$ cat src/rtl/midi_pkg.sv
// Shared constants, message types, parser state encoding and decode helpers
// for the MIDI channel-voice message parser.
package midi_pkg;

  localparam logic [7:0] ST_NOTE_OFF   = 8'h80;
  localparam logic [7:0] ST_PROG_CHG   = 8'hC0;
  localparam logic [7:0] ST_PITCH_BEND = 8'hE0;
  localparam logic [7:0] ST_SYS_COMMON = 8'hF0;
  localparam logic [7:0] ST_EOX        = 8'hF7;
  localparam logic [7:0] ST_REALTIME   = 8'hF8;

  localparam logic [2:0] MT_NOTE_OFF       = 3'd0;
  localparam logic [2:0] MT_NOTE_ON        = 3'd1;
  localparam logic [2:0] MT_POLY_AT        = 3'd2;
  localparam logic [2:0] MT_CONTROL_CHANGE = 3'd3;
  localparam logic [2:0] MT_PROGRAM_CHANGE = 3'd4;
  localparam logic [2:0] MT_CHANNEL_AT     = 3'd5;
  localparam logic [2:0] MT_PITCH_BEND     = 3'd6;

  localparam logic [1:0] S_IDLE    = 2'd0;
  localparam logic [1:0] S_WAIT_D1 = 2'd1;
  localparam logic [1:0] S_WAIT_D2 = 2'd2;
  localparam logic [1:0] S_SKIP    = 2'd3;

  typedef struct packed {
    logic [2:0] msg_type;
    logic [3:0] chan;
    logic [6:0] data1;
    logic [6:0] data2;
  } midi_msg_t;

  // Program change and channel aftertouch carry one data byte, the rest two.
  function automatic logic [1:0] data_count(input logic [7:0] status);
    return (status >= ST_PROG_CHG && status < ST_PITCH_BEND) ? 2'd1 : 2'd2;
  endfunction

  // Status 0x8n..0xEn maps to type 0..6; note-on with velocity 0 is a note-off.
  function automatic logic [2:0] msg_type_of(input logic [7:0] status, input logic [6:0] d2);
    logic [2:0] t;
    t = status[6:4];
    if (t == MT_NOTE_ON && d2 == 7'd0) t = MT_NOTE_OFF;
    return t;
  endfunction

endpackage

$ cat src/rtl/midi_msg_parser_if.sv
// Output message channel of the parser.
// Handshake: a transfer happens on every clk edge where msg_valid & msg_ready;
// the producer holds msg_* stable while msg_valid=1 and the transfer has not happened.
interface midi_msg_parser_if;
  logic       msg_valid;
  logic       msg_ready;
  logic [2:0] msg_type;
  logic [3:0] msg_chan;
  logic [6:0] msg_data1;
  logic [6:0] msg_data2;

  modport master (
    output msg_valid, msg_type, msg_chan, msg_data1, msg_data2,
    input  msg_ready
  );

  modport slave (
    input  msg_valid, msg_type, msg_chan, msg_data1, msg_data2,
    output msg_ready
  );
endinterface

$ cat src/rtl/midi_msg_outreg.sv
// One-entry valid/ready holding register for finished messages; a message
// completing while the register is full and not being accepted is dropped.
module midi_msg_outreg
  import midi_pkg::*;
(
  input  logic      clk,
  input  logic      rst_n,
  input  logic      load,
  input  midi_msg_t load_msg,
  output logic      overrun,
  midi_msg_parser_if.master msg
);

  logic      valid_q;
  midi_msg_t msg_q;

  always_ff @(posedge clk or negedge rst_n) begin
    if (!rst_n) begin
      valid_q <= 1'b0;
      msg_q   <= '0;
      overrun <= 1'b0;
    end else begin
      overrun <= load && valid_q && !msg.msg_ready;
      if (load && (!valid_q || msg.msg_ready)) begin
        valid_q <= 1'b1;
        msg_q   <= load_msg;
      end else if (valid_q && msg.msg_ready) begin
        valid_q <= 1'b0;
      end
    end
  end

  assign msg.msg_valid = valid_q;
  assign msg.msg_type  = msg_q.msg_type;
  assign msg.msg_chan  = msg_q.chan;
  assign msg.msg_data1 = msg_q.data1;
  assign msg.msg_data2 = msg_q.data2;

endmodule

$ cat src/rtl/midi_msg_parser.sv
// Frames received MIDI bytes into channel-voice messages: running status,
// data-byte counting, channel filtering, SysEx/system-common dropping.
module midi_msg_parser
  import midi_pkg::*;
#(
  parameter logic [3:0] CHANNEL = 4'd0,
  parameter logic       OMNI    = 1'b0
) (
  input  logic       clk,
  input  logic       rst_n,
  input  logic [7:0] byte_in,
  input  logic       byte_valid,
  midi_msg_parser_if.master msg,
  output logic       err,
  output logic       overrun,
  output logic [1:0] state_dbg
);

  logic [1:0] state, state_n;
  logic [7:0] run_status, run_status_n;
  logic       fresh, fresh_n;
  logic [6:0] data1, data1_n;
  logic       err_n;
  logic       complete;
  logic [6:0] comp_d1, comp_d2;
  logic       is_rt, is_sys, is_chan;
  logic       load;
  midi_msg_t  load_msg;

  assign is_rt   = byte_in >= ST_REALTIME;
  assign is_sys  = byte_in >= ST_SYS_COMMON && !is_rt;
  assign is_chan = byte_in[7] && byte_in < ST_SYS_COMMON;

  // fresh: a status byte was loaded and no data byte has followed it yet.
  always_comb begin
    state_n      = state;
    run_status_n = run_status;
    fresh_n      = fresh;
    data1_n      = data1;
    err_n        = 1'b0;
    complete     = 1'b0;
    comp_d1      = 7'd0;
    comp_d2      = 7'd0;
    if (byte_valid && !is_rt) begin
      if (is_chan) begin
        err_n        = (state == S_WAIT_D2) || (state == S_WAIT_D1 && fresh);
        run_status_n = byte_in;
        fresh_n      = 1'b1;
        state_n      = S_WAIT_D1;
      end else if (is_sys) begin
        // EOX closes the SysEx, so following data is stray rather than skipped.
        run_status_n = 8'h00;
        fresh_n      = 1'b0;
        state_n      = (byte_in == ST_EOX) ? S_IDLE : S_SKIP;
      end else begin
        case (state)
          S_IDLE: err_n = 1'b1;
          S_WAIT_D1: begin
            fresh_n = 1'b0;
            if (data_count(run_status) == 2'd1) begin
              complete = 1'b1;
              comp_d1  = byte_in[6:0];
            end else begin
              data1_n = byte_in[6:0];
              state_n = S_WAIT_D2;
            end
          end
          S_WAIT_D2: begin
            complete = 1'b1;
            comp_d1  = data1;
            comp_d2  = byte_in[6:0];
            state_n  = S_WAIT_D1;
          end
          default: ;
        endcase
      end
    end
  end

  always_ff @(posedge clk or negedge rst_n) begin
    if (!rst_n) begin
      state      <= S_IDLE;
      run_status <= 8'h00;
      fresh      <= 1'b0;
      data1      <= 7'd0;
      err        <= 1'b0;
    end else begin
      state      <= state_n;
      run_status <= run_status_n;
      fresh      <= fresh_n;
      data1      <= data1_n;
      err        <= err_n;
    end
  end

  assign load              = complete && (OMNI || run_status[3:0] == CHANNEL);
  assign load_msg.msg_type = msg_type_of(run_status, comp_d2);
  assign load_msg.chan     = run_status[3:0];
  assign load_msg.data1    = comp_d1;
  assign load_msg.data2    = comp_d2;
  assign state_dbg         = state;

  midi_msg_outreg u_outreg (
    .clk      (clk),
    .rst_n    (rst_n),
    .load     (load),
    .load_msg (load_msg),
    .overrun  (overrun),
    .msg      (msg)
  );

endmodule

$ cat src/flat_wrapper.sv
// flat-port wrapper written by rule: the top's interface ports become plain ports
module midi_msg_parser_flat import midi_pkg::*;
#(
  parameter logic [3:0] CHANNEL = 4'd0,
  parameter logic       OMNI    = 1'b0
)
  (clk, rst_n, byte_in, byte_valid, err, overrun, state_dbg, msg_msg_valid, msg_msg_type, msg_msg_chan, msg_msg_data1, msg_msg_data2, msg_msg_ready);
  midi_msg_parser_if msg_i ();
  input  logic clk;
  input  logic rst_n;
  input  logic [7:0] byte_in;
  input  logic byte_valid;
  output logic err;
  output logic overrun;
  output logic [1:0] state_dbg;
  output wire logic [$bits(msg_i.msg_valid)-1:0] msg_msg_valid;
  output wire logic [$bits(msg_i.msg_type)-1:0] msg_msg_type;
  output wire logic [$bits(msg_i.msg_chan)-1:0] msg_msg_chan;
  output wire logic [$bits(msg_i.msg_data1)-1:0] msg_msg_data1;
  output wire logic [$bits(msg_i.msg_data2)-1:0] msg_msg_data2;
  input wire logic [$bits(msg_i.msg_ready)-1:0] msg_msg_ready;
  assign msg_msg_valid = msg_i.msg_valid;
  assign msg_msg_type = msg_i.msg_type;
  assign msg_msg_chan = msg_i.msg_chan;
  assign msg_msg_data1 = msg_i.msg_data1;
  assign msg_msg_data2 = msg_i.msg_data2;
  assign msg_i.msg_ready = msg_msg_ready;
  midi_msg_parser #(.CHANNEL(CHANNEL), .OMNI(OMNI)) u_core (.clk(clk), .rst_n(rst_n), .byte_in(byte_in), .byte_valid(byte_valid), .msg(msg_i), .err(err), .overrun(overrun), .state_dbg(state_dbg));
endmodule
$ cat config.mk
export PLATFORM = asap7
export DESIGN_NAME = midi_msg_parser_flat
export DESIGN_NICKNAME = d
export VERILOG_FILES = /design/src/rtl/midi_pkg.sv /design/src/rtl/midi_msg_parser_if.sv /design/src/rtl/midi_msg_outreg.sv /design/src/rtl/midi_msg_parser.sv /design/src/flat_wrapper.sv
export SDC_FILE = /design/constraint.sdc
export NUM_CORES = 1
export LEC_CHECK = 0
export BUFFER_PORTS_ARGS = -buffer_cell BUFx2_ASAP7_75t_R
export CORE_UTILIZATION = 35
export CORNER = TC
export CTS_CLUSTER_SIZE = 24
export DETAILED_ROUTE_END_ITERATION = 10
export GPL_TIMING_DRIVEN = 0
export SLEW_MARGIN = 20
export SYNTH_ARGS = -nofsm -noshare
export SYNTH_HDL_FRONTEND = slang
export SYNTH_SLANG_ARGS = --single-unit
export TNS_END_PERCENT = 100
$ cat constraint.sdc
# times in ps, capacitances in fF
create_clock -name clk -period 710 [get_ports clk]
set_input_delay 142 -clock clk [delete_from_list [all_inputs] [get_ports clk]]
set_output_delay 142 -clock clk [all_outputs]
set_load 2 [all_outputs]
* Yosys cells after proc, flatten, opt, wreduce, memory -nomap -nowiden
Cells that the tools add are included. W data, S select, Z words.
Operators by class: order comparisons 5, eq/ne operators 6, mux-type cells 32, bitwise operators 3, reduce and logical (&&, ||, !) cells 27
Operators with widths (number):
- $mux W7 | 8
- $ge A8 B8 Y1 const B | 3
- $lt A8 B8 Y1 const B | 2
- $mux W8 | 2
- $pmux W7 S2 | 1
- $mux W1 | 13
- $logic_and A1 B1 Y1 | 11
- $mux W2 | 5
- $eq A8 B8 Y1 const B | 1
- $logic_not A7 Y1 | 1
- $reduce_and A5 Y1 | 1
- $eq A2 B1 Y1 const B | 2
- $logic_not A4 Y1 | 1
- $ne A4 B2 Y1 const B | 1
- $pmux W2 S2 | 1
- $reduce_and A2 Y1 | 2
- $reduce_bool A2 Y1 | 2
- $reduce_bool A4 Y1 | 1
- $eq A3 B1 Y1 const B | 1
- $logic_not A1 Y1 | 3
- $mux W3 | 1
- $not A1 Y1 | 3
- $reduce_and A3 Y1 | 1
- $reduce_bool A3 Y1 | 1
- 4 further kinds | 5
Word-level totals: flip-flop bits (word level) 42, bits of input ports 12, logic and storage cells 84

* Longest topological paths before layout
depth after elaboration 12, mapped depth 7

* Hierarchy
Synthesis repeated with hierarchy kept, for this count alone.
Unflattened totals: cell total of the unflattened synthesis 220, area total of the unflattened synthesis 31.376 µm²
Modules (own cells, without submodules):
- midi_msg_parser | instances 1, cells an instance 121, area each 16.373 µm², sequential area each 7.203 µm²
- midi_msg_outreg | instances 1, cells an instance 99, area each 15.003 µm², sequential area each 8.719 µm²

* Least setup slack after synthesis
Ideal clock, no wire load.
kind in2reg, start input byte_in[7], end register u_core.u_outreg.msg_q, in the netlist u_core.u_outreg.msg.msg_type[1], setup time 18.8 ps, arrival 318.4 ps, setup slack 372.7 ps, stages on the path 6, cell sequence BUFx3 > OR5x1 > AO221x2 > BUFx6f > NAND2x1 > OA21x2
On the way: word-level cells in the longest chain between the ends 9, elaborated cells on any way between the ends 18, those cells by class 3 x order compare; 7 x mux; 8 x reduce/logical
RTL lines:
- from (decl) | line flat_wrapper.sv:11 | input logic [7:0] byte_in;
- $ge A8 B8 Y1 | line midi_msg_parser.sv:30 | assign is_rt = byte_in >= ST_REALTIME;
- $logic_not A1 Y1 | line midi_msg_parser.sv:31, midi_msg_parser.sv:44
- $logic_and A1 B1 Y1 | line midi_msg_parser.sv:31 | assign is_sys = byte_in >= ST_SYS_COMMON && !is_rt;
- $mux W7 | line midi_msg_parser.sv:50 | end else if (is_sys) begin
- $mux W7 | line midi_msg_parser.sv:45 | if (is_chan) begin
- $mux W7 | line midi_msg_parser.sv:44 | if (byte_valid && !is_rt) begin
- $logic_not A7 Y1 | line midi_pkg.sv:41 | if (t == MT_NOTE_ON && d2 == 7'd0) t = MT_NOTE_OFF;
- $logic_and A1 B1 Y1 | line midi_pkg.sv:41
- $mux W3 | line midi_pkg.sv:41
- to (signal assigned) | line midi_msg_outreg.sv:26 | msg_q <= load_msg;
- to (decl) | line midi_msg_outreg.sv:15 | midi_msg_t msg_q;
Parallel ways exist; a longest one is shown, timed or not. A chain may end at the register's enable or synchronous reset.

* Final worst setup path
start register u_core.state[1] (netlist: u_core.state_dbg[1]), end output state_dbg[1]
RTL lines:
- from (decl) | line midi_msg_parser.sv:19 | logic [1:0] state, state_n;
- from (signal assigned) | line midi_msg_parser.sv:88 | state <= state_n;
- to (decl) | line flat_wrapper.sv:15 | output logic [1:0] state_dbg;
No word-level cell between the ends.

==> results.toml <==
[outcome]
status = "completed"

[global_route]
grt_use_total_pct = 6.150
overflow = 0
grt_pass1_vias = 2018
grt_pass1_wl_microns = 987
grt_start_max_net_pins = 43

[timing]
finalSetupViolCount = 0
setup_slack_ps = 362.8
slew_headroom_pct = 42.08
fin_crit_sh_pct = 48.90
tightest_slew_ps = 185.3
setup_tns_ps = 0
finalHoldViolCount = 0
min_period_ps = 347.2
timing.fmax_mhz = 2880
skew_ps = 4.454
rsz0062_at_grt = "no"
whs_ps = 65.80
maxSlewViolCount = 0

[cts]
h-tree-depth = 2
ctsResizeCount = 0
path_clk_slew_ps = 37
insertion_delay_ps = 54
numCtsBuffers = 5
cts_sinks = 42
root_buffer = "BUFx2"
cts_hold_buf = 0
post-cts-setup-buffers = 0
cts_tree = "built"
clockBufferDepth = 2

[place]
gp_congestion = 0.5571
dpl.hpwl_microns = 457.8
port-buffer-count = 36
post-place-ws_ps = 347.9
placed_cells = 358
place_area_sq_um = 36.67

[routing]
dr.pass1.iters = 2
drtIter0Drc = 94
route.detailed.vias_per_inst = 5.956
remaining_drc_errors = 0
drtAntennaViolNets = 0
routed_wl_microns = 616
wl_per_cell_microns = 1.688
via_count = 2174

[die]
start_util_pct = 35.71
num_rows = 34
die-width_microns = 11.30
die_area_sq_um = 127.7
core_sq_um = 84.77
die_h_microns = 11.30
pin_count = 38

[worst_setup_path]
reg2reg_depth = 7
critPathArrivalTime_ps = 205
worstPathMaxFanout = 10
endpoint_kind = "output pin"
cp.required_ps = 568
cp-start-kind = "flop"
worstSetupPathType = "reg -> out"

[yosys]
ys_ff_latch = 42
syn_avg_cell_area_sq_um = 0.1421
synth.distinct_cells = 26
yosysWarnings = 1
syn_inst = 213
ys_seq_area_share_pct = 52.60
synthesis.area_sq_um = 30.27

[job]
max-cap-violations = 0

[power]
swShare_pct = 34.85
internal_power_mw = 0.1649
cellLeakagePower_nw = 24.53
p_sw_mw = 0.08822
p_seq_share_pct = 41.8
p_clk_share_pct = 16.2
power_frac_comb_pct = 42.0
peakVddDrop_mv = 1.530
power.density_nw_per_um2 = 6761

[final_layout]
diodes = 0
final_nets = 309
area_growth_pct = 23.70
drive_gt1_share_pct = 31.65
fin_cells = 365
layout_common_cells = "44 x INVx1, 44 x BUFx2, 42 x DFFASRHQNx1, 42 x TIEHIx1, 25 x AO21x1"
final_area_sq_um = 37.44

[worst_hold_path]
hold_path.class = "reg -> reg"
hold_depth = 2
==> logic make-up after synthesis <==
logic type | Yosys count | share of synthesized area, %
flip-flops | 42 | 52.60
AND/OR/NAND/NOR | 49 | 14.84
other | 1 | 0.1445
buffers and inverters | 55 | 9.682
XOR/XNOR | 1 | 0.5299
AO/OA/AOI/OAI | 65 | 22.21
==> per-stage QoR <==
stage	total power [mW]	util [%]
final	0.2532	44.17
after global routing	0.2637	44.17
after CTS	0.2552	44.17
after detailed placement	0.2151	43.26
after global placement	0.2142	43.26
after floorplan	0.1860	-
==> final timing paths <==
kind,slack [ps],to,from
max in group asynchronous,554,u_core.run_status[0],rst_n
worst max register to register,418,u_core.u_outreg.msg.msg_data2[2],u_core.state_dbg[1]
worst max-delay path,363,state_dbg[1],u_core.state_dbg[1]
worst min register to register,66,u_core.u_outreg.msg.msg_chan[1],u_core.u_outreg.msg.msg_chan[1]
min in group asynchronous,113,u_core.u_outreg.msg.msg_data2[4],rst_n
worst min-delay path,66,u_core.u_outreg.msg.msg_chan[1],u_core.u_outreg.msg.msg_chan[1]
==> critical path, cell delays in order, from the launching register on <==
cell	delay, ps
DFFASRHQNx1	82
INVx2	15
BUFx3	27
BUFx2	26
==> power groups by stage <==
stage	clock network, mW	registers, mW	logic, mW
after CTS	0.0420	0.106	0.107
after detailed placement	0	0.108	0.107
after global routing	0.0438	0.107	0.113
after floorplan	0	0.107	0.0793
after global placement	0	0.108	0.106
final	0.0411	0.106	0.106
==> flip-flops by register name (all words and copies together), names as in the netlist, 2 cells and up <==
signal,count
u_core.run_status,8
u_core.u_outreg.msg.msg_data1,7
u_core.u_outreg.msg.msg_type,3
u_core.u_outreg.msg.msg_data2,7
u_core.data1,7
u_core.u_outreg.msg.msg_chan,4
u_core.state_dbg,2
==> area by class of cell <==
| cell class | count | area, sq um |
|---|---|---|
| fillers | 473 | 47.33 |
| well taps | 68 | 1.983 |
| clock buffers | 7 | 0.7727 |
| multi-input cells | 115 | 11.37 |
| inverters | 45 | 1.983 |
| plain buffers | 10 | 0.9477 |
| flip-flops and latches | 42 | 15.92 |
| tie cells | 42 | 1.837 |
| repair buffers | 36 | 2.624 |
==> cells in the mapped netlist <==
cell,n,share of area (%)
INVx1,44,6.4
DFFASRHQNx1,42,53
AO21x1,25,7.2
OA21x2,20,6.7
AND2x2,13,3.8
AO32x1,12,4.6
NOR2x1,9,2.6
NAND2x1,8,2.3
BUFx3,5,1.4
AND4x1,4,1.3
OAI22x1,4,1.9
OR2x2,4,1.2
OR3x1,4,1.2
BUFx2,3,0.72
OR5x1,3,1.2
AOI21x1,2,0.77
BUFx6f,2,0.96
AND3x1,1,0.29
AND3x2,1,0.34
AND5x1,1,0.39
AO221x2,1,0.53
INVx2,1,0.19
OAI21x1,1,0.39
OR4x1,1,0.34
TIEHIx1,1,0.14
XOR2x2,1,0.53
==> metal layers <==
| metal | GRT usage (%) | vias up | routed length, microns |
|---|---|---|---|
| M1 | - | 830 | - |
| M2 | 14.82 | 1207 | 252 |
| M3 | 11.64 | 113 | 286 |
| M4 | 2.163 | 24 | 54 |
| M5 | 1.642 | 0 | 22 |
| M6 | 0 | 0 | 0 |
| M7 | 0 | - | 0 |
No activity file was read; power rests on OpenSTA's default activity.
